### config.mk
export PLATFORM = ihp-sg13g2
export DESIGN_NAME = pwm_array_ctrl
export DESIGN_NICKNAME = d
export VERILOG_FILES = /design/src/rtl/pwm_pkg.sv /design/src/rtl/pwm_channel.sv /design/src/rtl/pwm_array_ctrl.sv
export SDC_FILE = /design/constraint.sdc
export NUM_CORES = 1
export LEC_CHECK = 0
export BUFFER_PORTS_ARGS = -buffer_cell sg13g2_buf_4
export CELL_PAD_IN_SITES_DETAIL_PLACEMENT = 1
export CELL_PAD_IN_SITES_GLOBAL_PLACEMENT = 1
export CORE_ASPECT_RATIO = 0.6
export CORE_UTILIZATION = 53
export CTS_CLUSTER_DIAMETER = 100
export DETAILED_ROUTE_END_ITERATION = 8
export GPL_TIMING_DRIVEN = 0
export PLACE_DENSITY = 0.89
export SYNTH_ARGS = -nofsm -noshare
export SYNTH_HDL_FRONTEND = slang
export SYNTH_SLANG_ARGS = --single-unit
### constraint.sdc
create_clock -name clk -period 3.4 [get_ports clk]
set_input_delay 0.68 -clock clk [delete_from_list [all_inputs] [get_ports clk]]
set_output_delay 0.68 -clock clk [all_outputs]
set_load 0.01 [all_outputs]
### src/rtl/pwm_pkg.sv
// Shared register map and small types for the PWM array controller.
package pwm_pkg;

  localparam logic [2:0] OFF_CTRL     = 3'd0;
  localparam logic [2:0] OFF_PER_LO   = 3'd1;
  localparam logic [2:0] OFF_PER_HI   = 3'd2;
  localparam logic [2:0] OFF_DUTY_LO  = 3'd3;
  localparam logic [2:0] OFF_DUTY_HI  = 3'd4;
  localparam logic [2:0] OFF_DEADTIME = 3'd5;
  localparam logic [2:0] OFF_STATUS   = 3'd6;

  localparam int CTRL_EN_BIT   = 0;
  localparam int CTRL_MODE_BIT = 1;
  localparam int CTRL_INV_BIT  = 2;

  localparam int STATUS_PENDING_BIT = 0;
  localparam int STATUS_WRAP_BIT    = 1;

  localparam logic [5:0] GCTRL_ADDR     = 6'h38;
  localparam int         GCTRL_SYNC_BIT = 0;

  typedef enum logic {MODE_EDGE = 1'b0, MODE_CENTER = 1'b1} pwm_mode_e;
  typedef enum logic {DIR_DOWN = 1'b0, DIR_UP = 1'b1} count_dir_e;

endpackage

### src/rtl/pwm_channel.sv
// One PWM channel: shadow/active registers, edge or center counter,
// duty compare and dead-time insertion with registered outputs.
module pwm_channel
  import pwm_pkg::*;
#(
  parameter int CNT_W = 8,
  parameter int DT_W  = 4
) (
  input  logic             clk,
  input  logic             rst,
  input  logic             en,
  input  logic             mode,
  input  logic             inv,
  input  logic             sync,
  input  logic             per_lo_wr,
  input  logic             per_hi_wr,
  input  logic             duty_lo_wr,
  input  logic             duty_hi_wr,
  input  logic             dt_wr,
  input  logic             wrap_clr,
  input  logic [7:0]       wr_data,
  output logic [CNT_W-1:0] shadow_per,
  output logic [CNT_W-1:0] shadow_duty,
  output logic [DT_W-1:0]  shadow_dt,
  output logic             pending,
  output logic             wrap,
  output logic             pwm_a,
  output logic             pwm_b
);

  logic [CNT_W-1:0] active_per, active_duty, cnt, cnt_next, per_m1;
  logic [CNT_W-1:0] per_next, duty_next;
  logic [DT_W-1:0]  active_dt, dt_next, run, run_now;
  logic [15:0]      per_ext, duty_ext;
  count_dir_e       dir, dir_next;
  pwm_mode_e        mode_e;
  logic             force_load, boundary, load, shadow_wr;
  logic             raw, prev_raw, a_val, b_val;

  assign mode_e = pwm_mode_e'(mode);

  // Byte-wide host writes land in a 16-bit view; bits at or above CNT_W drop.
  always_comb begin
    per_ext  = 16'(shadow_per);
    duty_ext = 16'(shadow_duty);
    if (per_lo_wr)  per_ext[7:0]   = wr_data;
    if (per_hi_wr)  per_ext[15:8]  = wr_data;
    if (duty_lo_wr) duty_ext[7:0]  = wr_data;
    if (duty_hi_wr) duty_ext[15:8] = wr_data;
    per_next  = per_ext[CNT_W-1:0];
    duty_next = duty_ext[CNT_W-1:0];
    dt_next   = dt_wr ? wr_data[DT_W-1:0] : shadow_dt;
    shadow_wr = per_lo_wr | per_hi_wr | duty_lo_wr | duty_hi_wr | dt_wr;
  end

  assign per_m1   = active_per - 1'b1;
  assign boundary = en && (cnt == '0) && (dir == DIR_UP);
  assign load     = !en || boundary || force_load;

  // Center mode holds each end value for two cycles by flipping direction
  // without moving the count.
  always_comb begin
    cnt_next = cnt;
    dir_next = dir;
    if (sync || !en || (active_per == '0)) begin
      cnt_next = '0;
      dir_next = DIR_UP;
    end else if (mode_e == MODE_EDGE) begin
      dir_next = DIR_UP;
      cnt_next = (cnt >= per_m1) ? '0 : cnt + 1'b1;
    end else if (dir == DIR_UP) begin
      if (cnt >= per_m1) begin
        cnt_next = per_m1;
        dir_next = DIR_DOWN;
      end else begin
        cnt_next = cnt + 1'b1;
      end
    end else begin
      if (cnt == '0) dir_next = DIR_UP;
      else           cnt_next = cnt - 1'b1;
    end
  end

  // run_now counts earlier consecutive cycles with the same raw level,
  // so an output may assert once raw has been steady for DT+1 cycles.
  always_comb begin
    raw = en && (active_per != '0) && (cnt < active_duty);
    if (raw != prev_raw) run_now = '0;
    else if (run == '1)  run_now = run;
    else                 run_now = run + 1'b1;
    a_val = raw && (run_now >= active_dt);
    b_val = !raw && (run_now >= active_dt);
  end

  always_ff @(posedge clk) begin
    if (rst) begin
      shadow_per  <= '0;
      shadow_duty <= '0;
      shadow_dt   <= '0;
      active_per  <= '0;
      active_duty <= '0;
      active_dt   <= '0;
      pending     <= 1'b0;
      wrap        <= 1'b0;
      force_load  <= 1'b0;
      cnt         <= '0;
      dir         <= DIR_UP;
      prev_raw    <= 1'b0;
      run         <= '0;
      pwm_a       <= 1'b0;
      pwm_b       <= 1'b0;
    end else begin
      shadow_per  <= per_next;
      shadow_duty <= duty_next;
      shadow_dt   <= dt_next;
      if (load) begin
        active_per  <= shadow_per;
        active_duty <= shadow_duty;
        active_dt   <= shadow_dt;
      end
      if (shadow_wr)     pending <= 1'b1;
      else if (load)     pending <= 1'b0;
      if (boundary)      wrap <= 1'b1;
      else if (wrap_clr) wrap <= 1'b0;
      force_load <= sync;
      cnt        <= cnt_next;
      dir        <= dir_next;
      prev_raw   <= raw;
      run        <= run_now;
      pwm_a      <= en && (a_val ^ inv);
      pwm_b      <= en && (b_val ^ inv);
    end
  end

endmodule

### src/rtl/pwm_array_ctrl.sv
// Register-mapped array of PWM channels with a global sync strobe.
// Channel n lives at n*8+offset; GCTRL sits at 0x38.
module pwm_array_ctrl
  import pwm_pkg::*;
#(
  parameter int NUM_CH = 3,
  parameter int CNT_W  = 8,
  parameter int DT_W   = 4
) (
  input  logic              clk,
  input  logic              rst,
  input  logic              i_write_en,
  input  logic [5:0]        i_address,
  input  logic [7:0]        i_data,
  output logic [7:0]        o_data,
  output logic [NUM_CH-1:0] o_pwm_a,
  output logic [NUM_CH-1:0] o_pwm_b
);

  logic [2:0]              ch_sel, off_sel;
  logic                    sync;
  logic [NUM_CH-1:0][7:0]  ch_rd;
  logic [7:0]              rd_next;

  assign ch_sel  = i_address[5:3];
  assign off_sel = i_address[2:0];
  assign sync    = i_write_en && (i_address == GCTRL_ADDR) && i_data[GCTRL_SYNC_BIT];

  for (genvar n = 0; n < NUM_CH; n++) begin : g_ch
    logic             hit;
    logic [2:0]       ctrl;
    logic [CNT_W-1:0] sh_per, sh_duty;
    logic [DT_W-1:0]  sh_dt;
    logic             pending, wrap;
    logic [15:0]      per_ext, duty_ext;
    logic [7:0]       rd;

    assign hit = i_write_en && (ch_sel == 3'(n));

    always_ff @(posedge clk) begin
      if (rst)                               ctrl <= '0;
      else if (hit && (off_sel == OFF_CTRL)) ctrl <= i_data[2:0];
    end

    pwm_channel #(
      .CNT_W(CNT_W),
      .DT_W (DT_W)
    ) u_ch (
      .clk        (clk),
      .rst        (rst),
      .en         (ctrl[CTRL_EN_BIT]),
      .mode       (ctrl[CTRL_MODE_BIT]),
      .inv        (ctrl[CTRL_INV_BIT]),
      .sync       (sync),
      .per_lo_wr  (hit && (off_sel == OFF_PER_LO)),
      .per_hi_wr  (hit && (off_sel == OFF_PER_HI)),
      .duty_lo_wr (hit && (off_sel == OFF_DUTY_LO)),
      .duty_hi_wr (hit && (off_sel == OFF_DUTY_HI)),
      .dt_wr      (hit && (off_sel == OFF_DEADTIME)),
      .wrap_clr   (hit && (off_sel == OFF_STATUS) && i_data[STATUS_WRAP_BIT]),
      .wr_data    (i_data),
      .shadow_per (sh_per),
      .shadow_duty(sh_duty),
      .shadow_dt  (sh_dt),
      .pending    (pending),
      .wrap       (wrap),
      .pwm_a      (o_pwm_a[n]),
      .pwm_b      (o_pwm_b[n])
    );

    assign per_ext  = 16'(sh_per);
    assign duty_ext = 16'(sh_duty);

    always_comb begin
      rd = '0;
      case (off_sel)
        OFF_CTRL:     rd = {5'b0, ctrl};
        OFF_PER_LO:   rd = per_ext[7:0];
        OFF_PER_HI:   rd = per_ext[15:8];
        OFF_DUTY_LO:  rd = duty_ext[7:0];
        OFF_DUTY_HI:  rd = duty_ext[15:8];
        OFF_DEADTIME: rd = 8'(sh_dt);
        OFF_STATUS: begin
          rd[STATUS_WRAP_BIT]    = wrap;
          rd[STATUS_PENDING_BIT] = pending;
        end
        default:      rd = '0;
      endcase
    end

    assign ch_rd[n] = rd;
  end

  // GCTRL and unpopulated channels never match a channel index, so read 0.
  always_comb begin
    rd_next = '0;
    for (int n = 0; n < NUM_CH; n++) begin
      if (ch_sel == 3'(n)) rd_next = ch_rd[n];
    end
  end

  always_ff @(posedge clk) begin
    if (rst) o_data <= '0;
    else     o_data <= rd_next;
  end

endmodule

## Yosys cells after proc, flatten, opt, wreduce, memory -nomap -nowiden

Index checks and enable logic that the tools add are counted.

| operators by class | value |
|---|---|
| $lt $le $gt $ge | 9 |
| multiplexer cells | 51 |
| add/sub/neg operators | 12 |
| equality and inequality tests | 18 |
| reduce and logical (&&, ||, !) cells | 94 |
| bitwise logic cells | 21 |

Operators by type and width:

| operator | count |
|---|---|
| $mux W8 | 18 |
| $pmux W6 S4 | 3 |
| $logic_and A1 B1 Y1 | 53 |
| $logic_not A8 Y1 | 6 |
| $sub A8 B1 Y8 const B | 6 |
| $pmux W2 S5 | 3 |
| $add A8 B1 Y8 const B | 3 |
| $ge A8 B8 Y1 | 3 |
| $lt A8 B8 Y1 | 3 |
| $mux W4 | 6 |
| $reduce_bool A8 Y1 | 3 |
| $mux W1 | 21 |
| $add A4 B1 Y4 const B | 3 |
| $eq A4 B4 Y1 const B | 3 |
| $ge A4 B4 Y1 | 3 |
| $logic_or A1 B1 Y1 | 12 |
| $or A1 B1 Y1 | 12 |
| $reduce_bool A2 Y1 | 6 |
| $eq A3 B2 Y1 const B | 3 |
| $eq A3 B3 Y1 const B | 3 |
| $ne A3 B2 Y1 const B | 3 |
| $reduce_or A3 Y1 | 3 |
| $eq A3 B1 Y1 const B | 2 |
| $eq A6 B6 Y1 const B | 1 |
| 6 further kinds | 23 |

| word-level totals | value |
|---|---|
| register bits | 192 |
| logic and storage cells | 252 |
| input port bits | 17 |
| output and inout bits | 14 |

## Longest topological paths before layout

| depth | value |
|---|---|
| depth after elaboration | 9 |
| gate-level depth with buffers | 15 |
| mapped depth without buffers | 11 |

## By module

Synthesis repeated with hierarchy kept, for this count alone.

| unflattened totals | value |
|---|---|
| cell total of the unflattened synthesis | 1555 |
| area total of the unflattened synthesis | 22757.4 um^2 |

By module, submodules not included:

| module | times used | area an instance (um^2) | cells an instance |
|---|---|---|---|
| pwm_channel at g_ch[0].u_ch ... | 2 | 6687.7 | 460 |
| pwm_channel at g_ch[2].u_ch | 1 | 6724.1 | 453 |
| pwm_array_ctrl | 1 | 2657.9 | 182 |

## Least setup slack after synthesis

OpenSTA, ideal clock, no wires.

| timing | value |
|---|---|
| path type | register -> register |
| start point | register g_ch[2].u_ch.active_per[0] |
| end point | register g_ch[2].u_ch.cnt[6] |
| data arrival time | 1759 ps |
| path buffers | 3 |
| clock period less this slack | 1897 ps |
| cell stages (with the launch flop) | 15 |
| setup slack | 1503 ps |
| cells stage by stage | dfrbpq_1 buf_16 nor4_2 nand2b_2 buf_4 o21ai_1 nor3_1 o21ai_1 nor2b_2 nand4_1 nor2_1 buf_2 nor2_2 mux2_1 a221oi_1 |

| on the way | value |
|---|---|
| cells in the longest elaborated chain, start to end | 5 |
| elaborated cells between the ends (all ways) | 9 |
| those cells by class | add/sub (1); order compare (1); mux (4); reduce/logical (3) |

RTL lines:

| what | RTL line | source |
|---|---|---|
| start: declaration | pwm_channel.sv:31 | `logic [CNT_W-1:0] active_per, active_duty, cnt, cnt_next, per_m1;` |
| start signal: assignment | pwm_channel.sv:117 | `active_per <= shadow_per;` |
| $sub A8 B1 Y8 | pwm_channel.sv:56 | `assign per_m1 = active_per - 1'b1;` |
| $ge A8 B8 Y1 | pwm_channel.sv:70, pwm_channel.sv:72 |  |
| $mux W8 | pwm_channel.sv:72 | `if (cnt >= per_m1) begin` |
| $mux W8 | pwm_channel.sv:71 | `end else if (dir == DIR_UP) begin` |
| $mux W8 | pwm_channel.sv:68 | `end else if (mode_e == MODE_EDGE) begin` |
| end signal: assignment | pwm_channel.sv:126 | `cnt <= cnt_next;` |
| end: declaration | pwm_channel.sv:31 |  |

Several ways; a longest one is shown, not always the timed one.
A chain may end at the register's enable or synchronous reset.

## Final worst setup path

| timing | value |
|---|---|
| start point | register g_ch[2].u_ch.active_per[0] |
| end point | register g_ch[2].u_ch.cnt[2] |

Same word-level chain as after synthesis.

==> flow_summary.ini <==
[placement]
hpwl_um = 46400
port_buffers = 19
place_congestion = 0.523
dpl_cell_area_um2 = 23800

[clock_network]
cts_buffer_depth = 3
clkTransAtPathRegs_ns = 0.03
root_buffer = buf_8
cts_setup_buffers = 0
clk_latency_ns = 0.38
holdBufCountCts = 0
cts_tree = built
cts_buffers = 49
cts_max_level = 5
cts_resized = 0
cts.sinks = 192

[sta]
fin_setup_tns_ns = 0
rsz0062_at_grt = false
clock.fmax_ghz = 0.382
holdWs_ns = 0.302
finalCritPeriodShare_pct = 77.0
drv_fanout = 1
worst_pin_slew_ns = 0.726
max_slew_margin_pct = 71.0
clock_skew_ns = 0.00976
fin_crit_ns = 2.62
final-hold-violation-count = 0
setup_viol = 0
slew_viol_final = 0

[flow_run]
maxCapViolCount = 0

[worst_setup_path]
cp.required_ns = 3.66
slowest_stage = nand4_1
cp_top_family = simple AND/OR/NAND/NOR gates
cp_max_fo = 8
crit_type = reg -> reg
cp_cell_sequence = buf_16 -> buf_1 -> nor4_2 -> nand2b_2 -> buf_4 -> o21ai_1 -> nor3_1 -> o21ai_1 -> nor2b_2 -> nand4_1 -> nor2_1 -> buf_2 -> buf_1 -> nor4_1 -> o21ai_1 -> and4_1
critPathCaptureType = register
cpPeakStageDelay_ns = 0.27
cp-start-kind = register
critPathBufInv = 5
cp.arrival_ns = 2.88
path_common_cell = o21ai_1

[power]
vdd_drop_max_mv = 5.37
leakage_nw = 785
power_density_nw_per_um2 = 214

[logic_synthesis]
synth_area_um2 = 21500
syn_avg_cell_area_um2 = 14.0
synthDistinctLibCells = 37
synth_top_area_share_pct = 43.7
yosysTopAreaCell = dfrbpq_1
yosys-top-cells-area = dfrbpq_1, nand2_1, a21oi_1
synth_cells = 1536
ys_ff_latch = 192
yosysSeqAreaShare_pct = 43.7
synth_warnings = 1

[global_routing]
grt_usage_pct = 13.7
grt_max_degree = 17
antenna_found_initial = 0
overflow = 0
grt_pass1_wl_um = 89900
grt_pass1_vias = 12600

[floorplan]
die_x_um = 295
rows = 40
die-area_um2 = 56400
tapCellCount = 0
core_area_um2 = 39300
io_pins = 31
die_h_um = 191
initial_core_util_pct = 54.8

[min_path]
hp-class = reg -> reg

[drt]
wirelength_um = 58300
via_count = 11900
viasPerCell = 6.33
drc_errors = 0
antenna_left = 0
wl_per_cell_um = 31.1
first_pass_iters = 5
drtIter0Drc = 704

[final_layout]
syn_to_final_growth_pct = 17.4
drive_gt1_share_pct = 4.64
mostFrequentLayoutCell = nand2_1
layout_common_cells = nand2_1, a21oi_1, buf_1, dfrbpq_1, tiehi
nets = 1893
design_area_um2 = 25300
diodes = 0

[run_status]
violations = max-fanout violations
status = finished, violations left
==> power breakdown <==
| part | internal [mW] | switching, mW |
|---|---|---|
| combinational | 0.0440 | 0.140 |
| clock | 1.40 | 0.747 |
| sequential | 3.07 | 0.00557 |
==> cell families after synthesis <==
| group | after synthesis | synth area share (%) |
|---|---|---|
| mux | 32 | 2.79 |
| flops | 192 | 43.7 |
| compound gates | 407 | 18.8 |
| simple gates | 689 | 26.3 |
| buf+inv | 181 | 6.13 |
| other cells | 1 | 0.0337 |
| xor+xnor | 34 | 2.29 |
==> metrics by stage <==
| stage | worst slack, ns | power, mW | instances | util [%] |
|---|---|---|---|---|
| final | 0.782 | 5.40 | 1874 | 64.4 |
| after global routing | 0.592 | 5.51 | 1874 | 64.4 |
| after CTS | 0.798 | 5.39 | 1874 | 64.4 |
| after detailed placement | 0.606 | 3.27 | 1825 | 60.5 |
| after global placement | 0.738 | 3.26 | 1746 | 59.1 |
| after floorplan | 1.50 | 3.21 | 1727 | - |
==> layer usage <==
| layer | global-route usage (%) | up-vias | wire (um) |
|---|---|---|---|
| Metal1 | - | 5906 | - |
| Metal4 | 0.0620 | 64 | 1870 |
| Metal2 | 30.3 | 5537 | 26900 |
| Metal5 | 0.620 | - | 999 |
| Metal3 | 24.2 | 363 | 28500 |
==> sequential cells by signal (all words and copies together) (netlist names), 8 cells and up <==
signal and flops:
g_ch.u_ch.active_duty 24, g_ch.u_ch.active_per 24, g_ch.u_ch.cnt 24, g_ch.u_ch.shadow_duty 24
g_ch.u_ch.shadow_per 24, g_ch.u_ch.active_dt 12, g_ch.u_ch.run 12, g_ch.u_ch.shadow_dt 12
g_ch.ctrl 9, o_data 8
==> layout make-up <==
class	instances	area, um^2
tie	192	1390
clock buffer	49	1500
sequential	192	9410
buffer	137	1080
multi-input combinational	1162	10800
inverter	44	240
fill	2753	14000
timing repair buffer	98	849
==> cells in the mapped netlist (all sizes together) <==
cell / instances
xor2: 13
xnor2: 21
nand4: 15
nand3: 57
nor4: 15
tiehi: 1
nand2b: 44
or2: 12
mux2: 31
and4: 2
or3: 5
o21ai: 99
a22oi: 38
a21oi: 211
nor3: 49
and3: 2
a221oi: 36
or4: 3
buf: 137
a21o: 23
nand2: 323
nor2b: 33
dfrbpq: 192
nor2: 96
inv: 44
and2: 24
mux4: 1
nand3b: 9
==> worst register-to-register path, stage by stage, from the launching register on <==
cell and delay [ns]:
dfrbpq_1 0.20, buf_16 0.09, buf_1 0.15, nor4_2 0.22
nand2b_2 0.08, buf_4 0.10, o21ai_1 0.23, nor3_1 0.09
o21ai_1 0.12, nor2b_2 0.15, nand4_1 0.27, nor2_1 0.10
buf_2 0.13, buf_1 0.19, nor4_1 0.09, o21ai_1 0.11
and4_1 0.18
==> path summary, 6_finish.rpt <==
check,slack [ns],end,depth (start not counted),startpoint
worst max-delay path,0.78,g_ch[2].u_ch.cnt[2],16,g_ch[2].u_ch.active_per[0]
worst max register to register,0.78,g_ch[2].u_ch.cnt[2],16,g_ch[2].u_ch.active_per[0]
worst min register to register,0.30,g_ch[0].u_ch.active_duty[0],2,g_ch[0].u_ch.active_duty[0]
worst min-delay path,0.30,g_ch[0].u_ch.active_duty[0],2,g_ch[0].u_ch.active_duty[0]
(Power assumes the default switching activity.)
